<file path="src/rtl/uart_rx_ascii.sv">
// 8N1 UART receiver feeding the ASCII seven-segment decoder.
// Holds the last good byte (space after reset) and strobes valid / framing error.
module uart_rx_ascii #(
  parameter int CLK_FREQ = 100000000,
  parameter int BAUD     = 9600
) (
  input  logic       clk,
  input  logic       rst_n,
  input  logic       rx,
  output logic [7:0] rx_data,
  output logic       rx_valid,
  output logic       frame_err,
  output logic       busy
);

  localparam int CLKS_PER_BIT = CLK_FREQ / BAUD;
  localparam int HALF_BIT     = CLKS_PER_BIT / 2;
  localparam int TW           = $clog2(CLKS_PER_BIT);

  localparam logic [TW-1:0] FULL_M1 = TW'(CLKS_PER_BIT - 1);
  localparam logic [TW-1:0] HALF_M1 = TW'(HALF_BIT - 1);

  if (CLKS_PER_BIT < 4) begin : g_bad_baud
    $error("uart_rx_ascii: CLKS_PER_BIT must be at least 4");
  end

  typedef enum logic [2:0] {
    S_IDLE,
    S_START,
    S_DATA,
    S_STOP,
    S_WAIT
  } state_e;

  state_e          state_q, state_d;
  logic [TW-1:0]   timer_q, timer_d;
  logic [2:0]      idx_q, idx_d;
  logic [7:0]      shift_q, shift_d;
  logic [7:0]      data_q, data_d;
  logic            valid_q, valid_d;
  logic            ferr_q, ferr_d;
  logic            busy_q, busy_d;
  logic            meta_q, rx_s_q;

  // Two-flop synchronizer; idles high so reset never looks like a start bit.
  always_ff @(posedge clk or negedge rst_n) begin
    if (!rst_n) begin
      meta_q <= 1'b1;
      rx_s_q <= 1'b1;
    end else begin
      meta_q <= rx;
      rx_s_q <= meta_q;
    end
  end

  always_comb begin
    state_d = state_q;
    timer_d = timer_q + TW'(1);
    idx_d   = idx_q;
    shift_d = shift_q;
    data_d  = data_q;
    valid_d = 1'b0;
    ferr_d  = 1'b0;
    unique case (state_q)
      S_IDLE: begin
        timer_d = '0;
        if (!rx_s_q) state_d = S_START;
      end
      S_START: begin
        if (timer_q == HALF_M1) begin
          timer_d = '0;
          idx_d   = '0;
          state_d = rx_s_q ? S_IDLE : S_DATA;
        end
      end
      S_DATA: begin
        if (timer_q == FULL_M1) begin
          timer_d = '0;
          shift_d = {rx_s_q, shift_q[7:1]};
          idx_d   = idx_q + 3'd1;
          if (idx_q == 3'd7) state_d = S_STOP;
        end
      end
      S_STOP: begin
        if (timer_q == FULL_M1) begin
          timer_d = '0;
          if (rx_s_q) begin
            data_d  = shift_q;
            valid_d = 1'b1;
            state_d = S_IDLE;
          end else begin
            ferr_d  = 1'b1;
            state_d = S_WAIT;
          end
        end
      end
      // A held-low line (break) must not decode as repeated 0x00.
      S_WAIT: begin
        timer_d = '0;
        if (rx_s_q) state_d = S_IDLE;
      end
      default: begin
        timer_d = '0;
        state_d = S_IDLE;
      end
    endcase
    busy_d = (state_d != S_IDLE);
  end

  always_ff @(posedge clk or negedge rst_n) begin
    if (!rst_n) begin
      state_q <= S_IDLE;
      timer_q <= '0;
      idx_q   <= '0;
      shift_q <= '0;
      data_q  <= 8'h20;
      valid_q <= 1'b0;
      ferr_q  <= 1'b0;
      busy_q  <= 1'b0;
    end else begin
      state_q <= state_d;
      timer_q <= timer_d;
      idx_q   <= idx_d;
      shift_q <= shift_d;
      data_q  <= data_d;
      valid_q <= valid_d;
      ferr_q  <= ferr_d;
      busy_q  <= busy_d;
    end
  end

  assign rx_data   = data_q;
  assign rx_valid  = valid_q;
  assign frame_err = ferr_q;
  assign busy      = busy_q;

endmodule
</file>
<file path="config.mk">
export PLATFORM = asap7
export DESIGN_NAME = uart_rx_ascii
export DESIGN_NICKNAME = d
export VERILOG_FILES = /design/src/rtl/uart_rx_ascii.sv
export SDC_FILE = /design/constraint.sdc
export NUM_CORES = 1
export LEC_CHECK = 0
export ABC_AREA = 1
export BUFFER_PORTS_ARGS = -buffer_cell BUFx2_ASAP7_75t_R
export CAP_MARGIN = 20
export CORE_MARGIN = 0.5
export CORE_UTILIZATION = 60
export CORNER = TC
export CTS_CLUSTER_DIAMETER = 30
export DETAILED_ROUTE_END_ITERATION = 12
export PLACE_DENSITY = 0.8
export SETUP_SLACK_MARGIN = 10.0
export SYNTH_ARGS = -nofsm -noshare
export SYNTH_HDL_FRONTEND = slang
export SYNTH_SLANG_ARGS = --single-unit
</file>
<file path="constraint.sdc">
# times in ps, capacitances in fF
create_clock -name clk -period 300 [get_ports clk]
set_input_delay 45 -clock clk [delete_from_list [all_inputs] [get_ports clk]]
set_output_delay 45 -clock clk [all_outputs]
set_load 2 [all_outputs]
</file>
# [Word-level counts from Yosys, hierarchy flattened]
# Cells that the tools add are included.
[op_classes] add_sub_neg=2 n_eq_ne=9 muxes=21 n_reduce_logical=7
[ops] operator="$mux 14" count=2
[ops] operator="$pmux 14 s2" count=1
[ops] operator="$mux 3" count=9
[ops] operator="$pmux 3 s5" count=1
[ops] operator="$add 14x1->14 const B" count=1
[ops] operator="$eq 14x13->1 const B" count=1
[ops] operator="$eq 14x14->1 const B" count=1
[ops] operator="$eq 3x2->1 const B" count=2
[ops] operator="$eq 3x3->1 const B" count=2
[ops] operator="$mux 1" count=6
[ops] operator="$pmux 3 s2" count=1
[ops] operator="$reduce_and 3->1" count=2
[ops] operator="$ne 2x2->1 const B" count=2
[ops] operator="$add 3x1->3 const B" count=1
[ops] operator="$eq 3x1->1 const B" count=1
[ops] operator="$logic_not 3->1" count=1
[ops] operator="$reduce_bool 3->1" count=1
[ops] operator="$mux 2" count=1
[ops] operator="$reduce_and 2->1" count=1
[ops] operator="$reduce_bool 2->1" count=1
[ops] operator="$reduce_or 2->1" count=1
[totals] regBits=41 input_bits=3 wordCells=49

# [Longest topological paths before layout]
# Gate-level depths: netlist of the first run.
[depth] ltp_word=5 ltp_mapped=10 depth_no_buf=8

# [Worst setup path before layout of the first run]
# OpenSTA, ideal clock, no wires.
[synth_path] path_type="reg-to-reg" from="register timer_q[7]" to="register timer_q[10]" setup_time_ps=19.8 t_arrival_ps=248.8 slack_ps=31.4 stages_incl_launch_ff=9 period_less_slack_ps=268.6 path_cell_list="DFFASRHQNx1 INVx1 NOR2x1 NAND2x1 NOR2x1 AO21x2 NAND2x2 BUFx12f AND3x2"
[synth_via] elab_chain_cells=3 word_cells_on_any_way=6 classes_between="add/sub: 1; eq/ne: 2; mux: 3"
[synth_lines] element="start: declaration" line="36" rtl="logic [TW-1:0] timer_q, timer_d;"
[synth_lines] element="start signal: assignment" line="122" rtl="timer_q <= timer_d;"
[synth_lines] element="$add 14x1->14 (tied with other cells)" line="58" rtl="timer_d = timer_q + TW'(1);"
[synth_lines] element="$mux 14 (on tied branches)" line="70, 77, 85"
[synth_lines] element="$pmux 14 s2 *" line="64" rtl="unique case (state_q)"
[synth_lines] element="named net timer_d[10]" line="36"
# The timed path passes the listed nets; every way through them passes the cells marked *.
# A chain may end at the register's enable or synchronous reset.

# [Worst setup path in the final report of the first run]
[layout_path] from="register timer_q[5]" to="register timer_q[11]"
# The elaborated chain is that of the path after synthesis.

==> results.md, run 1 <==
* Status: complete, no violations
* Gr ovfl total at 0
* Row cnt at 27
* Final Cycle Share at 0.9342
* Leading area contributor after synthesis: DFFASRHQNx1
* M4 wire length at roughly 24 um
* Fin crit period at 280.2 ps
* Core Box Area at ~54 sq um
* Buffers on Ports at 13
* RSZ-0062 raised after global routing: no
* Die X at 8.529 um
* Yosys warns at 1
* Ys flop type: DFFASRHQNx1
* Asr flop ratio synth at 1.000
* Final-report setup violation count at 0
* Register clock-pin slew on the reported worst setup and hold paths at 38 ps
* Setup bufs post-CTS at 0
* M3 wire len at approximately 260 um
* WL final at roughly 470 um
* Final #Nets at about 300
* Vias/cell at 5.716
* CP Data Required Time at 352 ps
* Setup TNS at 0 ps
* Placer Congestion at 0.5109
* Total track usage at 0.09314
* CTS Buffer Depth at 2
* Global-route wire length before repair at 818 um
* Wirelength per Cell at about 1.3 um
* Layout area overhead at 13.55%
* Synth unique cells at 28
* Initial Utilization at 0.6261
* Worst hold path startpoint: rx
* M2 Wirelength at 175 um
* Final antenna-violating net count at 0
* TritonCTS Buffers at 5
* Static Leak at 0.02919 uW
* Worst Path Arrival at ~330 ps
* Crit Path Class: reg -> reg
* HP Class: in -> reg
* First drt pass iteration count at 2
* DRC Markers at 0
* Max VDD drop at 1790 uV
* Crit start category: flop
* Die Ht at around 8.5 um
* Diode count at 0
* Worst clock skew at 5.364 ps
* Layout Cell Area excl Fill at a little under 40 sq um
* # IOs at 14
* Number of max-cap violations at 0
* Share of layout cells above drive strength 1 at 0.1954
* Number of global-route vias before repair at 1911
* H-tree levels at 2
* Pin count of the biggest net entering global routing at between 40 and 50
* DR iter-0 viols at 24
* Yosys reg bits at 41
* Pins Over Slew Limit at 0
* Synth top area share at 0.4569
* Crit-path max FO at 6
* Die Footprint at 72.74 sq um
* Relative slew slack at 0.4382
* Avg Cell Area, Syn at 0.1417 sq um
* Post-DP HPWL at 355.4 um
* Slew @ Worst Pin at 179.8 ps
* Top cells by area, synth: DFFASRHQNx1 46%, NAND2x1 9.3%, NOR2x1 6.7%, INVx1 5.9%, OAI21x1 5.1%
* Fin. Hold Viols at 0
* Reg-to-reg startpoint: timer_q[5]
* Placed Area at 37.57 sq um
* Via count at between 2000 and 2500
* Root Driver: BUFx2
* Power density over the cells at 4855 mW/mm^2
* Gate Count Post-Synth at 240
* CTS tree: done
* Mapped cell area at roughly 34 sq um
* Crit path from: timer_q[5]
* Post-synthesis sequential area ratio at 0.4569
* Later-pin clock latency in the skew report at 55 ps
* Critical Path Sink Type: flop
* Clock sinks at 41
* Fmax at 3.568 GHz
* Internal reg-to-reg setup slack at 20 ps
[repair_timing]
item	in CTS	in global routing
endpoints found under the hold margin	1	0
setup endpoints to repair	0	13
hold buffers	2	0
gates resized for setup	0	2
[cell families after synthesis]
family / synth area share
AO/OA/AOI/OAI: 0.1007
other: 0.001286
XOR/XNOR: 0.009430
buffers and inverters: 0.09987
flip-flops: 0.4569
AND/OR/NAND/NOR: 0.3318
[cell type report]
| cell class | instances | area [sq um] |
|---|---|---|
| clock buffers | 6 | 0.5395 |
| clock inverters | 2 | 0.1604 |
| fillers | 275 | 15.70 |
| inverters | 46 | 2.012 |
| multi-input cells | 144 | 15.24 |
| flip-flops and latches | 41 | 15.54 |
| well taps | 54 | 1.575 |
| tie cells | 41 | 1.793 |
| repair buffers | 22 | 1.764 |
[registers in the layout, indices dropped and copies added, names as in the netlist]
name,flops
rx_data,8
busy,1
timer_q,14
rx_s_q,1
meta_q,1
shift_q,8
rx_valid,1
idx_q,3
frame_err,1
state_q,3
[through the flow]
stage          setup slack (ps)  power [uW]  instances  hold slack, ps  utilization
2_1_floorplan             31.44       101.0        280           18.33            -
3_5_place_dp              16.79       104.6        345           48.27       0.6916
4_1_cts                   10.89       188.4        355           15.95       0.7072
6_report                  19.75       187.5        356           16.50       0.7110
3_3_place_gp              22.06       104.6        345           46.85       0.6916
5_1_grt                   10.34       194.0        356           11.62       0.7110
[path summary, 6_finish.rpt]
path                       cells past startpoint          end
setup reg to reg                               7  timer_q[11]
min in group asynchronous                      1    frame_err
setup / recovery                               7  timer_q[11]
hold / removal                                 3       meta_q
max in group asynchronous                      1   rx_data[5]
hold reg to reg                                1       rx_s_q
[worst max-delay path, stage by stage, from the launching register on]
cell and delay (ps):
DFFASRHQNx1 95, INVx1 33, NAND2x1 22, OR4x2 61, INVx1 22, NAND2x1 15, NAND2x1 15, AOI21x1 12
[placed cells by master (no fill, tap or decap), drive strengths merged]
master / synthesis / layout
DFFASRHQN: 41 / 41
OA21: 2 / 2
AOI21: 5 / 5
AND2: 5 / 5
AND4: 2 / 2
NOR3: 2 / 2
TIEHI: 1 / 41
AND3: 14 / 14
OR3: 6 / 6
OAI21: 15 / 15
NAND3: 5 / 5
OR4: 4 / 4
AO21: 10 / 10
NAND2: 42 / 43
BUF: 9 / 28
INV: 46 / 48
XOR2: 2 / 2
NOR2: 29 / 29
[layer usage]
| metal | vias to the layer above | track usage | part of all wire |
|---|---|---|---|
| M5 | 0 | 0.02848 | 0.017 |
| M2 | 1142 | 0.2014 | 0.37 |
| M4 | 9 | 0.02135 | 0.051 |
| M3 | 68 | 0.2016 | 0.56 |
| M6 | 0 | 0 | 0 |
| M1 | 816 | - | - |
| M7 | - | 0 | 0 |
[Yosys cell counts, types with 3 or more instances]
cell / n
AND2x2: 5
OR3x1: 6
AND3x1: 7
BUFx6f: 4
AO21x1: 9
OR4x1: 3
INVx1: 46
NAND3x1: 5
NOR2x1: 26
NAND2x1: 36
DFFASRHQNx1: 41
NAND2x2: 6
AOI21x1: 5
NOR2x2: 3
AND3x4: 5
OAI21x1: 15
[power breakdown]
group,internal (uW),switching (uW),total (uW)
logic,0.744,7.29,8.05
clock network,31.2,54.8,86.0
registers,93.2,0.277,93.5
total,125,62.4,188
Power figures use the tool's default switching activity.
==> inputs of run 2 (changes only) <==
--- a/config.mk
+++ b/config.mk
@@ -14,7 +14,7 @@
 export CTS_CLUSTER_DIAMETER = 30
 export DETAILED_ROUTE_END_ITERATION = 12
 export PLACE_DENSITY = 0.8
-export SETUP_SLACK_MARGIN = 10.0
+export SETUP_SLACK_MARGIN = 50.0
 export SYNTH_ARGS = -nofsm -noshare
 export SYNTH_HDL_FRONTEND = slang
 export SYNTH_SLANG_ARGS = --single-unit
==> run 2 against run 1 <==
Clock skew shrank 0.15 ps. Cell area grew 7.6%. Worst hold slack lost 12 ps. Sequential share of layout area shrank 2.9 points. Combinational power grew 4.7%. Non-clock buffer count grew 25. Die area is the same. Worst setup slack gained 11 ps. Utilization grew 5.4 points. Via count grew 8.6%. First-iteration DRC count shrank 38%. Largest cell class unchanged. Largest power group is now the clock network.
==> results.md, run 2 (synthesis gave the netlist of run 1 again) <==
* Uppermost layer routed: M5
* Pins Over Slew Limit at 0
* Layout area overhead at 22.20%
* Commonest cells after routing, fill and taps aside: 41 x INVx1, 41 x DFFASRHQNx1, 41 x TIEHIx1
* Initial Utilization at 0.6261
* Share of layout cells above drive strength 1 at 0.2905
* Fmax at about 3.7 GHz
* Buffers on Ports at 13
* Final worst slack at 30.36 ps
* Row cnt at 27
* Global-route wire length before repair at approximately 900 um
* Via count at 2211
* Crit start category: flop
* Crit-path max FO at 7
* H-tree levels at 2
* Setup TNS at 0 ps
* M2 Wirelength at 179 um
* Pin count of the biggest net entering global routing at 31
* CP Data Required Time at 339 ps
* Post-DP HPWL at 366.9 um
* TritonCTS Buffers at 5
* Relative slew slack at 0.5748
* Final-report setup violation count at 0
* Diode count at 0
* Wirelength per Cell at ~1.4 um
* Max VDD drop at around 1400 uV
* CTS tree: done
* Later-pin clock latency in the skew report at 56 ps
* Number of global-route vias before repair at 2044
* Final antenna-violating net count at 0
* Final Cycle Share at 0.8988
* HP Class: in -> async
* Die Footprint at 72.74 sq um
* Static Leak at 0.03613 uW
* RSZ-0062 raised after global routing: yes
* Crit Path Class: reg -> reg
* DRC Markers at 0
* Die X at 8.529 um
* Max reg flops at 14
* Worst clock skew at 5.215 ps
* Gr ovfl total at 0
* Register clock-pin slew on the reported worst setup and hold paths at ~38 ps
* DR iter-0 viols at 15
* Root Driver: BUFx2
* Clock sinks at 41
* Number of max-cap violations at 0
* Slew @ Worst Pin at 136.1 ps
* Biggest register: timer_q
* Total track usage at 0.1026
* Status: complete, no violations
* Pre-CTS WS at between 20 and 25 ps
* Core Box Area at 54.33 sq um
* Die Ht at approximately 8.5 um
* # IOs at 14
* Critical Path Sink Type: flop
* Placer Congestion at slightly below 0.5
* Fin crit period at 269.6 ps
* Vias/cell at 5.803
* Power density over the cells at 4882 mW/mm^2
* Final #Nets at 329
* M3 wire len at slightly above 300 um
* Fin. Hold Viols at 0
* CTS Buffer Depth at 2
* M4 wire length at roughly 43 um
* Worst Path Arrival at 309 ps
* First drt pass iteration count at 2
* WL final at ~540 um
run 2: worst paths after layout:
kind	startpoint	endpoint	slack, ps	cells past startpoint
min in group clk	rx	meta_q	16	3
setup reg to reg	timer_q[6]	timer_q[10]	30	7
hold reg to reg	meta_q	rx_s_q	45	1
hold / removal	rst_n	state_q[1]	4	1
setup / recovery	timer_q[6]	timer_q[10]	30	7
max in group asynchronous	rst_n	timer_q[12]	211	2
run 2: critical path, stage by stage, from the launching register on:
cell and delay [ps]:
DFFASRHQNx1 82, BUFx3 27, NOR2x1 11, NAND2x1 16
NOR2x1 14, AO21x2 35, NAND2x2 30, AND3x2 35
run 2: routing by layer:
metal | vias up | track usage
M1 | 865 | -
M2 | 1232 | 0.2134
M3 | 103 | 0.2314
M4 | 11 | 0.02491
M5 | 0 | 0.02663
M6 | 0 | 0
M7 | - | 0
run 2: final cells by class:
cell class | instances | area (sq um)
multi-input combinational | 144 | 15.53
clock buffer | 7 | 0.7727
tap | 54 | 1.575
clock inverter | 1 | 0.08748
timing repair buffer | 47 | 4.184
inverter | 46 | 2.085
tie | 41 | 1.793
sequential | 41 | 15.54
fill | 284 | 12.76
run 2: power breakdown:
part / leakage (uW) / total (uW) / switching, uW / internal, uW
registers: 0.00610 / 93.4 / 0.253 / 93.2
clock network: 0.00106 / 101 / 54.6 / 46.4
logic: 0.0290 / 8.43 / 7.40 / 1.00
total: 0.0361 / 203 / 62.3 / 141
run 2: stage by stage:
stage	util	total power [uW]	hold WS, ps	std cells	instance area, sq um
final	0.7652	202.9	4.208	381	41.57
after global routing	0.7652	208.2	5.620	381	41.57
after CTS	0.7542	202.2	6.117	378	40.97
after detailed placement	0.6932	104.9	48.05	346	37.66
after global placement	0.6932	104.9	46.88	346	37.66
after floorplan	-	101.0	18.33	280	35.76
run 2: repair_timing:
item,4_1_cts,5_1_grt
setup buffers,20,2
gates cloned,2,1
endpoints found under the setup margin,36,36
pin swaps,21,9
hold buffers,2,0
hold endpoints to repair,1,0
gates resized for setup,10,9
